## src/rtl/spi_gpio_regs.sv

```systemverilog
// spi_gpio_regs - SPI slave register bank driving a bank of GPIO pins.
//
// An external SPI master sends one frame per SSEL-low window: a command
// byte (bit 7 = write, bits 6:0 = address) followed by NUM_PINS data bits.
// Reads shift the addressed register out on MISO during the data phase.
//
// Registers: 0x00 OUT (r/w), 0x01 DIR (r/w, 1 = drive), 0x02 IN (ro),
//            0x03 IRQ_STAT (w1c, only when GPIO_IRQ_EN is defined).
//
// Optional feature macro: GPIO_IRQ_EN (per-pin change interrupt).
//
// Ports:
//   clk_i        system clock (>= 4x SCK)
//   rst_ni       asynchronous active-low reset
//   sck_i        SPI clock (async to clk_i)
//   ssel_i       SPI select, active low
//   mosi_i       SPI data in
//   miso_o       SPI data out
//   miso_oe_o    MISO output enable, high while synchronised SSEL is low
//   gpio_in_i    pad input values
//   gpio_out_o   OUT register
//   gpio_oe_o    DIR register
//   irq_o        change interrupt (0 when GPIO_IRQ_EN is undefined)
//   dbg_state_o  frame FSM state (0 IDLE, 1 CMD, 2 DATA, 3 DONE)
module spi_gpio_regs #(
    parameter int NUM_PINS  = 16,
    parameter bit CPOL      = 1'b1,
    parameter bit CPHA      = 1'b1,
    parameter bit LSB_FIRST = 1'b0
) (
    input  logic                clk_i,
    input  logic                rst_ni,
    input  logic                sck_i,
    input  logic                ssel_i,
    input  logic                mosi_i,
    output logic                miso_o,
    output logic                miso_oe_o,
    input  logic [NUM_PINS-1:0] gpio_in_i,
    output logic [NUM_PINS-1:0] gpio_out_o,
    output logic [NUM_PINS-1:0] gpio_oe_o,
    output logic                irq_o,
    output logic [1:0]          dbg_state_o
);

    localparam int FRAME_W = 8 + NUM_PINS;
    localparam int CNT_W   = $clog2(FRAME_W + 1);
    localparam logic [CNT_W-1:0] CMD_LAST   = CNT_W'(7);
    localparam logic [CNT_W-1:0] FRAME_LAST = CNT_W'(FRAME_W - 1);
    // Modes 0 and 3 sample on the rising edge, modes 1 and 2 on the falling edge.
    localparam bit SAMPLE_RISE = (CPOL == CPHA);

    typedef enum logic [1:0] {
        S_IDLE = 2'd0,
        S_CMD  = 2'd1,
        S_DATA = 2'd2,
        S_DONE = 2'd3
    } state_e;

    // [0],[1] synchroniser stages, [2] previous synchronised sample for edges.
    logic [2:0]          sck_q;
    logic [2:0]          ssel_q;
    logic [1:0]          mosi_q;
    logic [NUM_PINS-1:0] gpio_meta_q;
    logic [NUM_PINS-1:0] gpio_sync_q;

    state_e              state_q;
    logic [CNT_W-1:0]    cnt_q;
    logic [7:0]          cmd_q;
    logic [NUM_PINS-1:0] data_q;
    logic [NUM_PINS-1:0] rd_q;
    logic                miso_q;
    logic                miso_oe_q;
    logic [NUM_PINS-1:0] out_q;
    logic [NUM_PINS-1:0] dir_q;
    logic                wr_pend_q;

    logic                sck_rise, sck_fall, sample_edge, shift_edge;
    logic                ssel_fall, ssel_rise, mosi_s;
    logic [7:0]          cmd_d;
    logic [NUM_PINS-1:0] data_d;
    logic [NUM_PINS-1:0] rd_shift_d;
    logic                rd_bit;
    logic [NUM_PINS-1:0] rd_val;

    // Synchronisers reset to 0 (SSEL included): if SSEL is already low when
    // reset is released no falling edge is seen, so a frame in progress is
    // ignored until SSEL goes high and falls again.
    always_ff @(posedge clk_i or negedge rst_ni) begin
        if (!rst_ni) begin
            sck_q       <= '0;
            ssel_q      <= '0;
            mosi_q      <= '0;
            gpio_meta_q <= '0;
            gpio_sync_q <= '0;
        end else begin
            sck_q       <= {sck_q[1:0], sck_i};
            ssel_q      <= {ssel_q[1:0], ssel_i};
            mosi_q      <= {mosi_q[0], mosi_i};
            gpio_meta_q <= gpio_in_i;
            gpio_sync_q <= gpio_meta_q;
        end
    end

    assign sck_rise    = sck_q[1] & ~sck_q[2];
    assign sck_fall    = ~sck_q[1] & sck_q[2];
    assign sample_edge = SAMPLE_RISE ? sck_rise : sck_fall;
    assign shift_edge  = SAMPLE_RISE ? sck_fall : sck_rise;
    assign ssel_fall   = ~ssel_q[1] & ssel_q[2];
    assign ssel_rise   = ssel_q[1] & ~ssel_q[2];
    assign mosi_s      = mosi_q[1];

    assign cmd_d      = LSB_FIRST ? {mosi_s, cmd_q[7:1]} : {cmd_q[6:0], mosi_s};
    assign data_d     = LSB_FIRST ? ((data_q >> 1) | (NUM_PINS'(mosi_s) << (NUM_PINS - 1)))
                                  : ((data_q << 1) | NUM_PINS'(mosi_s));
    assign rd_shift_d = LSB_FIRST ? (rd_q >> 1) : (rd_q << 1);
    assign rd_bit     = LSB_FIRST ? rd_q[0] : rd_q[NUM_PINS-1];

`ifdef GPIO_IRQ_EN
    logic [NUM_PINS-1:0] irq_stat_q;
    logic [NUM_PINS-1:0] gpio_prev_q;
    logic [NUM_PINS-1:0] irq_set;
    logic [NUM_PINS-1:0] irq_clr;
    logic                irq_q;
`endif

    // Readback value, decoded from the completed command byte (cmd_d) in
    // the cycle of the 8th sample. Write commands shift out zeros.
    always_comb begin
        rd_val = '0;
        if (!cmd_d[7]) begin
            case (cmd_d[6:0])
                7'h00:   rd_val = out_q;
                7'h01:   rd_val = dir_q;
                7'h02:   rd_val = gpio_sync_q;
`ifdef GPIO_IRQ_EN
                7'h03:   rd_val = irq_stat_q;
`endif
                default: rd_val = '0;
            endcase
        end
    end

    always_ff @(posedge clk_i or negedge rst_ni) begin
        if (!rst_ni) begin
            state_q   <= S_IDLE;
            cnt_q     <= '0;
            cmd_q     <= '0;
            data_q    <= '0;
            rd_q      <= '0;
            miso_q    <= 1'b0;
            miso_oe_q <= 1'b0;
            out_q     <= '0;
            dir_q     <= '0;
            wr_pend_q <= 1'b0;
        end else begin
            wr_pend_q <= 1'b0;
            case (state_q)
                S_IDLE: begin
                    if (ssel_fall) begin
                        // A sample edge in the same cycle is the frame's first bit.
                        state_q   <= S_CMD;
                        miso_oe_q <= 1'b1;
                        miso_q    <= 1'b0;
                        cnt_q     <= sample_edge ? CNT_W'(1) : '0;
                        if (sample_edge) cmd_q <= cmd_d;
                    end else if (ssel_rise) begin
                        miso_oe_q <= 1'b0;
                    end
                end
                S_CMD: begin
                    if (ssel_rise) begin
                        state_q   <= S_IDLE;
                        cnt_q     <= '0;
                        miso_q    <= 1'b0;
                        miso_oe_q <= 1'b0;
                    end else if (sample_edge) begin
                        cmd_q <= cmd_d;
                        cnt_q <= cnt_q + CNT_W'(1);
                        if (cnt_q == CMD_LAST) begin
                            rd_q    <= rd_val;
                            state_q <= S_DATA;
                        end
                    end
                end
                S_DATA: begin
                    if (ssel_rise) begin
                        state_q   <= S_IDLE;
                        cnt_q     <= '0;
                        miso_q    <= 1'b0;
                        miso_oe_q <= 1'b0;
                    end else if (sample_edge) begin
                        data_q <= data_d;
                        cnt_q  <= cnt_q + CNT_W'(1);
                        if (cnt_q == FRAME_LAST) begin
                            state_q   <= S_DONE;
                            wr_pend_q <= 1'b1;
                            miso_q    <= 1'b0;
                        end
                    end else if (shift_edge) begin
                        miso_q <= rd_bit;
                        rd_q   <= rd_shift_d;
                    end
                end
                S_DONE: begin
                    // Counter stays at FRAME_W; SCK is ignored until SSEL rises.
                    miso_q <= 1'b0;
                    if (ssel_rise) begin
                        state_q   <= S_IDLE;
                        cnt_q     <= '0;
                        miso_oe_q <= 1'b0;
                    end
                end
                default: state_q <= S_IDLE;
            endcase

            // Register write lands one cycle after the final sample was taken.
            if (wr_pend_q && cmd_q[7]) begin
                if (cmd_q[6:0] == 7'h00) out_q <= data_q;
                if (cmd_q[6:0] == 7'h01) dir_q <= data_q;
            end
        end
    end

`ifdef GPIO_IRQ_EN
    // Only input pins (DIR=0) raise change events; set beats a same-cycle clear.
    assign irq_set = (gpio_sync_q ^ gpio_prev_q) & ~dir_q;
    assign irq_clr = (wr_pend_q && cmd_q[7] && (cmd_q[6:0] == 7'h03)) ? data_q : '0;

    always_ff @(posedge clk_i or negedge rst_ni) begin
        if (!rst_ni) begin
            irq_stat_q  <= '0;
            gpio_prev_q <= '0;
            irq_q       <= 1'b0;
        end else begin
            irq_stat_q  <= (irq_stat_q & ~irq_clr) | irq_set;
            gpio_prev_q <= gpio_sync_q;
            irq_q       <= |irq_stat_q;
        end
    end

    assign irq_o = irq_q;
`else
    assign irq_o = 1'b0;
`endif

    assign miso_o      = miso_q;
    assign miso_oe_o   = miso_oe_q;
    assign gpio_out_o  = out_q;
    assign gpio_oe_o   = dir_q;
    assign dbg_state_o = state_q;

endmodule

```

## config.mk

```make
export PLATFORM = asap7
export DESIGN_NAME = spi_gpio_regs
export DESIGN_NICKNAME = d
export VERILOG_FILES = /design/src/rtl/spi_gpio_regs.sv
export SDC_FILE = /design/constraint.sdc
export NUM_CORES = 1
export LEC_CHECK = 0
export CAP_MARGIN = 25
export CELL_PAD_IN_SITES_DETAIL_PLACEMENT = 0
export CELL_PAD_IN_SITES_GLOBAL_PLACEMENT = 1
export CORE_MARGIN = 1.5
export CORE_UTILIZATION = 56
export CORNER = BC
export DETAILED_ROUTE_END_ITERATION = 8
export DONT_BUFFER_PORTS = 1
export GPL_TIMING_DRIVEN = 0
export PLACE_DENSITY_LB_ADDON = 0.15
export SETUP_SLACK_MARGIN = 2.0
export SYNTH_ARGS = -nofsm -noshare
export SYNTH_HDL_FRONTEND = slang
export SYNTH_SLANG_ARGS = --single-unit
export TNS_END_PERCENT = 1
```

## constraint.sdc

```tcl
# times in ps, capacitances in fF
create_clock -name clk_i -period 360 [get_ports clk_i]
set_input_delay 72 -clock clk_i [delete_from_list [all_inputs] [get_ports clk_i]]
set_output_delay 72 -clock clk_i [all_outputs]
set_load 1 [all_outputs]
```

## asap7_excerpts/config.mk

```make
# Excerpt of asap7/config.mk
# The design's config.mk overrides what is set with ?=.
export DONT_USE_CELLS          = *x1p*_ASAP7* *xp*_ASAP7*
export DONT_USE_CELLS          += SDF* ICG*
export MIN_ROUTING_LAYER       ?= M2
export MIN_CLK_ROUTING_LAYER   ?= M4
export MAX_ROUTING_LAYER       ?= M7
```

## asap7_excerpts/tech.lef

```lef
# Excerpt of asap7/lef/asap7_tech_1x_201209.lef
LAYER M1
  TYPE ROUTING ;
  DIRECTION VERTICAL ;
  PITCH 0.036 ;
  WIDTH 0.018 ;
END M1
LAYER M2
  TYPE ROUTING ;
  DIRECTION HORIZONTAL ;
  WIDTH 0.018 ;
  PITCH 0.045 0.036 ;
END M2
LAYER M3
  TYPE ROUTING ;
  DIRECTION VERTICAL ;
  PITCH 0.036 ;
  WIDTH 0.018 ;
END M3
LAYER M4
  TYPE ROUTING ;
  DIRECTION HORIZONTAL ;
  PITCH 0.048 ;
  WIDTH 0.024 ;
END M4
LAYER M5
  TYPE ROUTING ;
  DIRECTION VERTICAL ;
  PITCH 0.048 ;
  WIDTH 0.024 ;
END M5
LAYER M6
  TYPE ROUTING ;
  DIRECTION HORIZONTAL ;
  PITCH 0.064 ;
  WIDTH 0.032 ;
END M6
LAYER M7
  TYPE ROUTING ;
  DIRECTION VERTICAL ;
  PITCH 0.064 ;
  WIDTH 0.032 ;
  TYPE ROUTING ;
  DIRECTION VERTICAL ;
END M7
# Excerpt of asap7/lef/asap7sc7p5t_28_R_1x_220121a.lef
SITE asap7sc7p5t
  CLASS CORE ;
  SIZE 0.054 BY 0.270 ;
END asap7sc7p5t
```

## asap7_excerpts/setRC.tcl

```tcl
# Excerpt of asap7/setRC.tcl
# kohm/um and fF/um, for estimates until the routed wires are extracted.
set_layer_rc -layer M2 -resistance 4.62311E-02 -capacitance 1.84542E-01
set_layer_rc -layer M3 -resistance 3.63251E-02 -capacitance 1.53955E-01
set_layer_rc -layer M4 -resistance 2.03083E-02 -capacitance 1.89434E-01
set_layer_rc -layer M5 -resistance 1.93005E-02 -capacitance 1.71593E-01
set_layer_rc -layer M6 -resistance 1.18619E-02 -capacitance 1.76146E-01
set_layer_rc -layer M7 -resistance 1.25311E-02 -capacitance 1.47030E-01
set_wire_rc -signal -resistance 3.23151E-02 -capacitance 1.73323E-01
set_wire_rc -clock -resistance 5.13971E-02 -capacitance 1.44549E-01
```

## asap7_excerpts/cells.lib

```liberty
/* Parts of the Liberty data used for synthesis and timing (excerpt, values as in the source).
   Cells: for some kinds of gate, the type with the most total area after synthesis of run 1. Some
   cells of the worst setup path after layout of run 1 are included. Some of that path's arcs have
   their delay table, with only the index points near the path's slews and loads. Of an arc's
   conditions, only those that set its delay on the path are kept. The other tables are samples, cut
   to their first index points. All files have the units and conditions of the first. Other cells,
   attributes and tables are omitted. */
/* asap7/lib/NLDM/asap7sc7p5t_INVBUF_RVT_FF_nldm_220122.lib.gz */
library (asap7sc7p5t_INVBUF_RVT_FF_nldm_211120) {
  delay_model : table_lookup;
  capacitive_load_unit (1,ff);
  leakage_power_unit : "1pW";
  time_unit : "1ps";
  voltage_unit : "1V";
  nom_temperature : 0;
  nom_voltage : 0.77;
  operating_conditions (PVT_0P77V_0C) {
    process : 1;
    temperature : 0;
    voltage : 0.77;
  }
  lu_table_template (delay_template_7x7_x1) {
    variable_1 : input_net_transition;
    variable_2 : total_output_net_capacitance;
  }
  cell (BUFx2_ASAP7_75t_R) {
    area : 0.0729;
    pin (Y) {
      direction : output;
      function : "A";
      timing () {
        related_pin : "A";
        timing_sense : positive_unate;
        timing_type : combinational;
        cell_fall (delay_template_7x7_x1) {
          index_1 ("20, 40");
          index_2 ("11.52, 23.04");
          values ( \
            "31.066, 44.5322", \
            "36.1697, 49.6531" \
          );
        }
      }
    }
    pin (A) {
      direction : input;
      capacitance : 0.577042;
    }
  }
  cell (INVx1_ASAP7_75t_R) {
    area : 0.04374;
    leakage_power () {
      value : 32.6162;
    }
    pin (Y) {
      direction : output;
      function : "!A";
      timing () {
        related_pin : "A";
        timing_sense : negative_unate;
        timing_type : combinational;
        cell_rise (delay_template_7x7_x1) {
          index_1 ("10, 20, 40");
          index_2 ("2.88, 5.76");
          values ( \
            "12.5882, 20.1878", \
            "16.0743, 23.6779", \
            "21.4407, 30.6086" \
          );
        }
      }
    }
    pin (A) {
      direction : input;
      capacitance : 0.683716;
    }
  }
}
/* asap7/lib/NLDM/asap7sc7p5t_OA_RVT_FF_nldm_211120.lib.gz */
library (asap7sc7p5t_OA_RVT_FF_nldm_211120) {
  lu_table_template (delay_template_7x7_x1) {
    variable_1 : input_net_transition;
    variable_2 : total_output_net_capacitance;
  }
  power_lut_template (power_template_7x7_x1) {
    variable_1 : input_transition_time;
    variable_2 : total_output_net_capacitance;
  }
  cell (OA21x2_ASAP7_75t_R) {
    area : 0.10206;
    leakage_power () {
      value : 118.393;
    }
    pin (Y) {
      direction : output;
      function : "(A1 * B) + (A2 * B)";
      timing () {
        related_pin : "B";
        timing_sense : positive_unate;
        timing_type : combinational;
        when : "(A1 * !A2)";
        cell_rise (delay_template_7x7_x1) {
          index_1 ("5, 10");
          index_2 ("1.44, 2.88");
          values ( \
            "16.2206, 18.7715", \
            "17.1387, 19.688" \
          );
        }
      }
      internal_power () {
        related_pin : "B";
        when : "(!A1 * A2)";
        rise_power (power_template_7x7_x1) {
          index_1 ("5, 10");
          index_2 ("1.44, 2.88, 5.76");
          values ( \
            "0.2211, 0.231332, 0.242734", \
            "0.215092, 0.224645, 0.236653" \
          );
        }
      }
    }
    pin (A1) {
      direction : input;
      capacitance : 0.618357;
    }
    pin (A2) {
      direction : input;
      capacitance : 0.64849;
    }
    pin (B) {
      direction : input;
      capacitance : 0.636321;
    }
  }
}
/* asap7/lib/NLDM/asap7sc7p5t_SIMPLE_RVT_FF_nldm_211120.lib.gz */
library (asap7sc7p5t_SIMPLE_RVT_FF_nldm_250407) {
  lu_table_template (delay_template_7x7) {
    variable_1 : input_net_transition;
    variable_2 : total_output_net_capacitance;
  }
  cell (NAND2x1_ASAP7_75t_R) {
    area : 0.08748;
    cell_leakage_power : 73.0228;
    leakage_power () {
      value : 73.0228;
    }
    pin (Y) {
      direction : output;
      function : "(!A) + (!B)";
      timing () {
        related_pin : "A";
        timing_sense : negative_unate;
        timing_type : combinational;
        cell_fall (delay_template_7x7) {
          index_1 ("20, 40");
          index_2 ("2.88, 5.76, 11.52");
          values ( \
            "12.9468, 19.0134, 30.6546", \
            "15.4823, 22.4075, 34.6387" \
          );
        }
      }
    }
    pin (A) {
      direction : input;
      capacitance : 1.07898;
    }
    pin (B) {
      direction : input;
      capacitance : 1.08055;
    }
  }
}
/* asap7/lib/NLDM/asap7sc7p5t_SEQ_RVT_FF_nldm_220123.lib */
library (asap7sc7p5t_SEQ_RVT_FF_nldm_220123) {
  lu_table_template (delay_template_7x7) {
    variable_1 : input_net_transition;
    variable_2 : total_output_net_capacitance;
  }
  power_lut_template (passive_power_template_7x1) {
    variable_1 : input_transition_time;
  }
  cell (DFFASRHQNx1_ASAP7_75t_R) {
    area : 0.37908;
    leakage_power () {
      value : 190.671;
    }
    pin (QN) {
      direction : output;
      function : "IQN";
      timing () {
        related_pin : "CLK";
        timing_sense : non_unate;
        timing_type : rising_edge;
        cell_fall (delay_template_7x7) {
          index_1 ("10, 20, 40");
          index_2 ("2.88, 5.76");
          values ( \
            "48.2945, 57.9249", \
            "51.0991, 60.73", \
            "55.2367, 64.8754" \
          );
        }
      }
    }
    pin (CLK) {
      direction : input;
      capacitance : 0.503152;
      internal_power () {
        when : "(!D * !RESETN * !SETN * !QN)";
        rise_power (passive_power_template_7x1) {
          index_1 ("5, 10");
          values ( \
            "0.3345, 0.32966" \
          );
        }
      }
    }
    pin (D) {
      direction : input;
      capacitance : 0.623429;
    }
    pin (RESETN) {
      direction : input;
      capacitance : 0.802909;
    }
    pin (SETN) {
      direction : input;
      capacitance : 1.16446;
    }
    ff (IQN,IQNN) {
      clear : "!SETN";
      clocked_on : "CLK";
      next_state : "!D";
      preset : "!RESETN";
    }
  }
}
```

# == Cells and area after synthesis of run 1, for the excerpt's cell types ==
# synth_cell_usage
cell,n,total_area_um2
DFFASRHQNx1,122,46.248
OA21x2,57,5.817
NAND2x1,61,5.336
INVx1,77,3.368
BUFx2,24,1.750
types not in the excerpt (26),162,17.336
total,503,79.855

# == Worst setup path after layout of run 1, arc by arc ==
# Extracted parasitics: loads include the wires, and delays are computed at the effective capacitance, not at the whole load.
# layout_launch
path_kind,register to register
launch_clk_at_ps,61.7
# layout_arcs
cell,arc,edge_in_out,input_wire_delay_ps,input_slew_ps,output_load_fF,cell_delay_ps
DFFASRHQNx1,CLK to QN,rise to fall,0.0,11.9,4.71,54.8
INVx1,A to Y,fall to rise,0.3,37.7,3.32,22.1
NAND2x1,A to Y,rise to fall,0.2,28.6,7.97,24.6
OR4x1,D to Y,fall to fall,0.5,44.0,2.59,37.0
BUFx2,A to Y,fall to fall,0.6,20.5,12.66,30.5
OAI22x1,B1 to Y,fall to rise,3.8,39.2,0.75,15.2
OR3x1,C to Y,rise to rise,0.1,20.1,0.69,14.7
OA21x2,B to Y,rise to rise,0.0,7.0,1.08,15.9
# layout_path_end
t_arrival_ps,282.2
required_time_ps,405.7
path_slack_ps,123.4

==> flow_summary.ini, run 1 <==
[floorplan]
die-area_um2 = 223.2
floorplan.initialDensity_pct = 57.90
die_y_um = 14.94
row_count = 43
core_area_um2 = 137.9
floorplan.io_pins = 58
dieWidth_um = 14.94

[final_layout]
fillerInstances = 731
area_used_by_multi_input_combinational_logic_um2 = 27.88
seqCellArea_um2 = 46.25
fin_area_um2 = 94.48
layout-area-overhead-vs-synth_pct = 18.31
fraction_of_final_layout_cells_with_drive_strength_greater_than_1_pct = 26.18
num_antenna_cells = 0
fin_nets = 684

[timing]
layout_setup_ws_ps = 123.4
finalClockSkew_ps = 4.633
fmax_mhz = 4227
report.final.setup_viol = 0
rsz0062_at_grt = no
worst_slew_pin_slew_ps = 157.0
setup-tns-final_ps = 0
final-max-slew-violation-count = 0
post-route-period-util_pct = 65.71
final-hold-violation-count = 0
timing.slew.headroom_pct = 50.92
post-route-min-period_ps = 236.6

[yosys]
synth-seq-area-share_pct = 57.91
synthesis.area_um2 = 79.86
syn_inst = 503
post_synth.cell_area_avg_um2 = 0.1588
synth.ff_latch_count = 122
synthDistinctLibCells = 31
synth_warnings = 1

[grt]
grt_resource_usage_total_pct = 8.480
first_global_vias = 4667
grt_pass1_wl_mm = 2.412
grt_max_degree = 87
global_route.overflow_total = 0

[detailed_routing]
dr_total_vias = 5125
viasPerCell = 6.726
detailedRoute.firstPassIterationCount = 3
routed_wire_length_per_instance_um = 2.012
drc_errors = 0
wl_m4_um = 168
wl_m2_um = 551
drt_wl_total_mm = 1.533
drt.antenna.violating_nets = 0
m3_length_um = 763
drt_iter0_drc = 118
maxUsedRoutingLayer = M5

[setup_path]
setup.worst_path.class = reg -> reg
cp-start-kind = flip-flop
timing.critical_path.arrival_ps = 282
worst-endpoint-required_ps = 406
critPathMaxFanout = 10
cp-end-kind = flip-flop

[power_and_ir_drop]
static-leakage-power_nw = 44.49
seq_power_share_pct = 39.2
p_sw_share_pct = 33.47
power-per-cell-area_mw_per_mm2 = 15130
combPwrFrac_pct = 22.0
total_power_mw = 1.430
switching_power_mw = 0.4785
power.share.clock_pct = 38.8
ir_drop_uv = 6288
internal-power_mw = 0.9512

[clock_tree]
cts_sinks = 122
cts.path.max_buffers = 2
cts_resized = 0
ctsHtreeMaxLevel = 4
cts.reportedPaths.clkPinSlew_ps = 12
tritoncts.num_buffers = 17
tritoncts = built
worstSkewPairLatency_ps = 63
clock-root-buffer = BUFx4_ASAP7_75t_R

[worst_hold_path]
worst_hold_path_type = in -> async

[placed_design]
detailed_place.area_um2 = 87.66
post-dp-hpwl_mm = 1.100
gp_routability_congestion = 0.5559
placement.io_buffers = 0
dpl_worst_slack_ps = 131.1

[flow_run]
cap_viol_max_count = 0

[run_status]
status = finished, final reports clean
## path summary, 6_finish.rpt
| kind | end | depth (start not counted) | start | slack [ps] |
|---|---|---|---|---|
| min in group clk_i | ssel_q[0]$_DFF_PN0_ | 1 | ssel_i | 7 |
| worst min-delay path | gpio_out_o[12]$_DFFE_PN0P_ | 0 | rst_ni | 6 |
| worst min register to register | gpio_sync_q[3]$_DFF_PN0_ | 1 | gpio_meta_q[3]$_DFF_PN0_ | 29 |
| worst max register to register | rd_q[9]$_DFFE_PN0P_ | 7 | cmd_q[0]$_DFFE_PN0P_ | 123 |
| max in group asynchronous | gpio_sync_q[10]$_DFF_PN0_ | 1 | rst_ni | 287 |
| worst max-delay path | rd_q[9]$_DFFE_PN0P_ | 7 | cmd_q[0]$_DFFE_PN0P_ | 123 |
## synthesized netlist by cell type (all sizes together)
cell / number / area share, %
AND3: 8 / 0.88
OA211: 13 / 1.9
AO21: 9 / 0.99
OR5: 1 / 0.15
OAI22: 16 / 2.9
AND5: 5 / 0.73
AND2: 24 / 2.6
OR4: 3 / 0.38
AOI21: 25 / 3.7
NAND2: 61 / 6.7
AO221: 3 / 0.55
OAI21: 6 / 0.88
BUF: 26 / 2.6
OA21: 57 / 7.3
NOR2: 4 / 0.44
AO32: 2 / 0.29
OR3: 26 / 2.8
NAND3: 1 / 0.20
INV: 80 / 4.5
DFFASRHQN: 122 / 58
AOI211: 1 / 0.22
XNOR2: 1 / 0.20
TIEHI: 1 / 0.055
AND4: 4 / 0.53
AO22: 1 / 0.16
NOR3: 2 / 0.40
TIELO: 1 / 0.055
## critical path, cell delays in order, from the launching register on
cell	delay, ps
DFFASRHQNx1_ASAP7_75t_R	55
INVx1_ASAP7_75t_R	22
NAND2x1_ASAP7_75t_R	25
OR4x1_ASAP7_75t_R	37
BUFx2_ASAP7_75t_R	31
OAI22x1_ASAP7_75t_R	15
OR3x1_ASAP7_75t_R	15
OA21x2_ASAP7_75t_R	16
## power by group through the flow
stage	logic, mW	clock network (mW)	registers (mW)
after floorplan	0.281	0	0.559
after global placement	0.299	0	0.566
after detailed placement	0.305	0	0.567
after CTS	0.314	0.557	0.560
after global routing	0.330	0.574	0.565
final	0.315	0.554	0.560
## registers in the layout (all words and copies together), names as in the netlist
| register | cells |
|---|---|
| data_q | 16 |
| gpio_meta_q | 16 |
| gpio_oe_o | 16 |
| gpio_out_o | 16 |
| gpio_sync_q | 16 |
| rd_q | 16 |
| cmd_q | 8 |
| cnt_q | 5 |
| sck_q | 3 |
| ssel_q | 3 |
| dbg_state_o | 2 |
| mosi_q | 2 |
| miso_o | 1 |
| miso_oe_o | 1 |
| wr_pend_q | 1 |
## layout by cell type, fill, tap and decap left out, types with 2 or more instances in the layout
master	n
AND4x1_ASAP7_75t_R	3
OAI22x1_ASAP7_75t_R	16
AO32x1_ASAP7_75t_R	2
NOR2x1_ASAP7_75t_R	4
DFFASRHQNx1_ASAP7_75t_R	122
AO221x1_ASAP7_75t_R	3
NOR3x1_ASAP7_75t_R	2
OR3x1_ASAP7_75t_R	26
INVx2_ASAP7_75t_R	2
BUFx6f_ASAP7_75t_R	2
BUFx2_ASAP7_75t_R	44
OAI21x1_ASAP7_75t_R	6
AND2x2_ASAP7_75t_R	24
TIEHIx1_ASAP7_75t_R	122
AO21x1_ASAP7_75t_R	9
NAND2x1_ASAP7_75t_R	61
AOI21x1_ASAP7_75t_R	25
OA211x2_ASAP7_75t_R	13
OA21x2_ASAP7_75t_R	57
AND3x1_ASAP7_75t_R	8
OR4x1_ASAP7_75t_R	3
INVx5_ASAP7_75t_R	7
BUFx10_ASAP7_75t_R	16
INVx3_ASAP7_75t_R	4
AND5x1_ASAP7_75t_R	5
INVx1_ASAP7_75t_R	77
## cell families after synthesis
logic type             synth area share, %
XOR/XNOR                            0.2008
AND/OR/NAND/NOR                      15.87
flip-flops                           57.91
buffers and inverters                7.066
other                               0.1095
AO/OA/AOI/OAI                        18.84
## routing by layer
layer | up-vias | global-route usage, %
M4 | 51 | 3.810
M3 | 306 | 16.71
M6 | 0 | 0
M1 | 1852 | -
M5 | 0 | 2.463
M7 | - | 0
M2 | 2916 | 18.72
## through the flow
stage	hold WS [ps]	cells	util, %
CTS	1.340	762	68.50
global placement	30.91	710	63.55
floorplan	30.83	624	-
finish	6.497	762	68.50
global route	3.158	762	68.50
detailed placement	31.10	710	63.55
## area by class of cell
| type | instances | area share (%) |
|---|---|---|
| clock buffers | 18 | 3.812 |
| tie cells | 123 | 5.694 |
| repair buffers | 20 | 1.543 |
| plain buffers | 26 | 2.160 |
| multi-input cells | 273 | 29.51 |
| clock inverters | 14 | 1.867 |
| well taps | 86 | 2.654 |
| inverters | 80 | 3.812 |
| flip-flops and latches | 122 | 48.95 |
## what timing repair did
action,CTS,global route
setup buffers,0,0
hold endpoints to repair,56,0
hold buffers,20,0
Note: power is estimated with default switching activity, not from simulation.
==> run 2, diff against run 1 <==
- CORE_UTILIZATION: 56 -> 52
- clock period: 360 -> 220 ps (I/O delays scaled with it)
==> run 2 against run 1 <==
Net effect:
- sequential cell count stayed put
- combinational power grew 79%
- global-route usage down 0.19 points
- hold slack got worse by 5.4 ps
- clock skew shrank 0.15 ps
- setup slack worse by 110 ps
- sequential share of layout area fell by 2.1 points
- critical path depth unchanged
- fmax is 12% higher
- first-iteration DRC count rose by 14%
- final area rose by 4.5%
- largest cell class unchanged
==> flow_summary.ini, run 2 (synthesis results as in run 1) <==
[power_and_ir_drop]
seq_power_share_pct = 37.3
power.share.clock_pct = 39.6
static-leakage-power_nw = 47.63
internal-power_mw = 1.645
ir_drop_uv = 6591
combPwrFrac_pct = 23.1
switching_power_mw = 0.8006
power-per-cell-area_mw_per_mm2 = 24760
p_sw_share_pct = 32.74

[timing]
worst_slew_pin_slew_ps = 287.6
final-max-slew-violation-count = 0
post-route-min-period_ps = 211.5
timing.slew.headroom_pct = 10.13
final-hold-violation-count = 0
fmax_mhz = 4729
layout_setup_ws_ps = 8.542
rsz0062_at_grt = no
post-route-period-util_pct = 96.12
finalClockSkew_ps = 4.479
report.final.setup_viol = 0

[placed_design]
gp_routability_congestion = 0.5415
placement.io_buffers = 0
dpl_worst_slack_ps = -9.498
post-place-cells = 714
post-dp-hpwl_mm = 1.111

[floorplan]
core_area_um2 = 150.2
floorplan.initialDensity_pct = 53.15
row_count = 45
die-area_um2 = 236.9
die_y_um = 15.39
dieWidth_um = 15.39
floorplan.io_pins = 58

[detailed_routing]
dr_total_vias = 5265
detailedRoute.firstPassIterationCount = 4
wl_m2_um = 578
maxUsedRoutingLayer = M5
drt.antenna.violating_nets = 0
m3_length_um = 784
drc_errors = 0
drt_iter0_drc = 134
viasPerCell = 6.468
drt_wl_total_mm = 1.582
routed_wire_length_per_instance_um = 1.943
wl_m4_um = 165

[run_status]
status = finished, final reports clean

[final_layout]
final_cells = 814
fin_nets = 732
fraction_of_final_layout_cells_with_drive_strength_greater_than_1_pct = 31.08
num_antenna_cells = 0
layout-area-overhead-vs-synth_pct = 23.68
fin_util_pct = 65.74
most-common-layout-cells = 122 x DFFASRHQNx1_ASAP7_75t_R, 122 x TIEHIx1_ASAP7_75t_R, 82 x BUFx2_ASAP7_75t_R, 78 x INVx1_ASAP7_75t_R, 61 x NAND2x1_ASAP7_75t_R

[setup_path]
cp-end-kind = flip-flop
crit_path_cell_trace = AND4x2 > INVx1 > OR4x1 > BUFx4f > OAI22x1 > OR3x1 > OA21x2
cp_slowest_cell = DFFASRHQNx1_ASAP7_75t_R
critical_path.n_buffers_inverters = 2
critPathMaxFanout = 10
worst-endpoint-required_ps = 267
cp-start-kind = flip-flop
worst_path_dominant_cell_family = simple AND/OR/NAND/NOR gates
critical-path-max-stage-delay_ps = 48
setup.worst_path.class = reg -> reg
timing.critical_path.arrival_ps = 259

[clock_tree]
cts.reportedPaths.clkPinSlew_ps = 11
clock-root-buffer = BUFx4_ASAP7_75t_R
tritoncts.num_buffers = 17
cts_sinks = 122
tritoncts = built
worstSkewPairLatency_ps = 63
cts.path.max_buffers = 2
ctsHtreeMaxLevel = 4

[grt]
grt_resource_usage_total_pct = 8.290
grt_pass1_wl_mm = 2.518
global_route.overflow_total = 0
first_global_vias = 4901
grt_max_degree = 123

[worst_hold_path]
worst_hold_path_type = in -> async

[flow_run]
cap_viol_max_count = 0
==> run 2: changes by cell type in the layout (fill, tap and decap cells not counted), sizes merged <==
cell / previous run / this run
BUF: 64 / 113
INV: 92 / 91
==> run 2: repair_timing <==
| action | 4_1_cts | 5_1_grt |
|---|---|---|
| setup buffers | 1 | 4 |
| hold endpoints to repair | 141 | 27 |
| gates cloned | 0 | 1 |
| hold buffers | 58 | 4 |
| setup endpoints to repair | 10 | 31 |
| pin swaps | 0 | 1 |
==> run 2: power groups by stage <==
| stage | Clock, mW | Sequential [mW] | Combinational [mW] |
|---|---|---|---|
| 2_1_floorplan | 0 | 0.914 | 0.460 |
| 3_3_place_gp | 0 | 0.926 | 0.491 |
| 3_5_place_dp | 0 | 0.927 | 0.498 |
| 4_1_cts | 0.974 | 0.913 | 0.545 |
| 5_1_grt | 1.01 | 0.918 | 0.595 |
| 6_report | 0.969 | 0.911 | 0.565 |
==> run 2: area by class of cell <==
class | instances | area, um2
plain buffers | 26 | 2.172
flip-flops and latches | 122 | 46.25
clock buffers | 20 | 4.068
tie cells | 123 | 5.380
clock inverters | 12 | 1.662
well taps | 90 | 2.624
multi-input cells | 273 | 27.89
inverters | 80 | 3.616
repair inverters | 1 | 0.04374
repair buffers | 67 | 5.059
fillers | 776 | 51.48
==> run 2: layer usage <==
| metal | global-route usage (%) | up-vias |
|---|---|---|
| M1 | - | 1948 |
| M2 | 18.40 | 2975 |
| M7 | 0 | - |
| M6 | 0 | 0 |
| M5 | 2.623 | 0 |
| M4 | 3.783 | 51 |
| M3 | 16.01 | 291 |
==> run 2: through the flow <==
step                power (mW)  setup TNS [ps]  area, um2  hold slack [ps]
global route             2.520               0      98.76           0.1902
CTS                      2.432               0      97.93           0.7127
finish                   2.445               0      98.76            1.147
global placement         1.417          -68.06      87.77            30.94
floorplan                1.374               0      85.15            27.10
detailed placement       1.425          -83.70      87.77            31.22
==> run 2: worst paths after layout <==
check | start | end | slack (ps) | depth (start not counted)
min in group clk_i | gpio_in_i[2] | gpio_meta_q[2]$_DFF_PN0_ | 3 | 3
worst max register to register | cmd_q[3]$_DFFE_PN0P_ | rd_q[5]$_DFFE_PN0P_ | 9 | 7
worst max-delay path | cmd_q[3]$_DFFE_PN0P_ | rd_q[5]$_DFFE_PN0P_ | 9 | 7
worst min register to register | gpio_meta_q[9]$_DFF_PN0_ | gpio_sync_q[9]$_DFF_PN0_ | 28 | 1
worst min-delay path | rst_ni | gpio_sync_q[7]$_DFF_PN0_ | 1 | 2
max in group asynchronous | rst_ni | gpio_meta_q[9]$_DFF_PN0_ | 129 | 2
==> run 2: worst register-to-register path: cells and delay by family (launching register included) <==
family | cells | stage delay (ps)
DFF | 1 | 48
buffers and inverters | 2 | 33
and+or+nand+nor | 3 | 85
AOI/OAI and AO/OA | 2 | 31
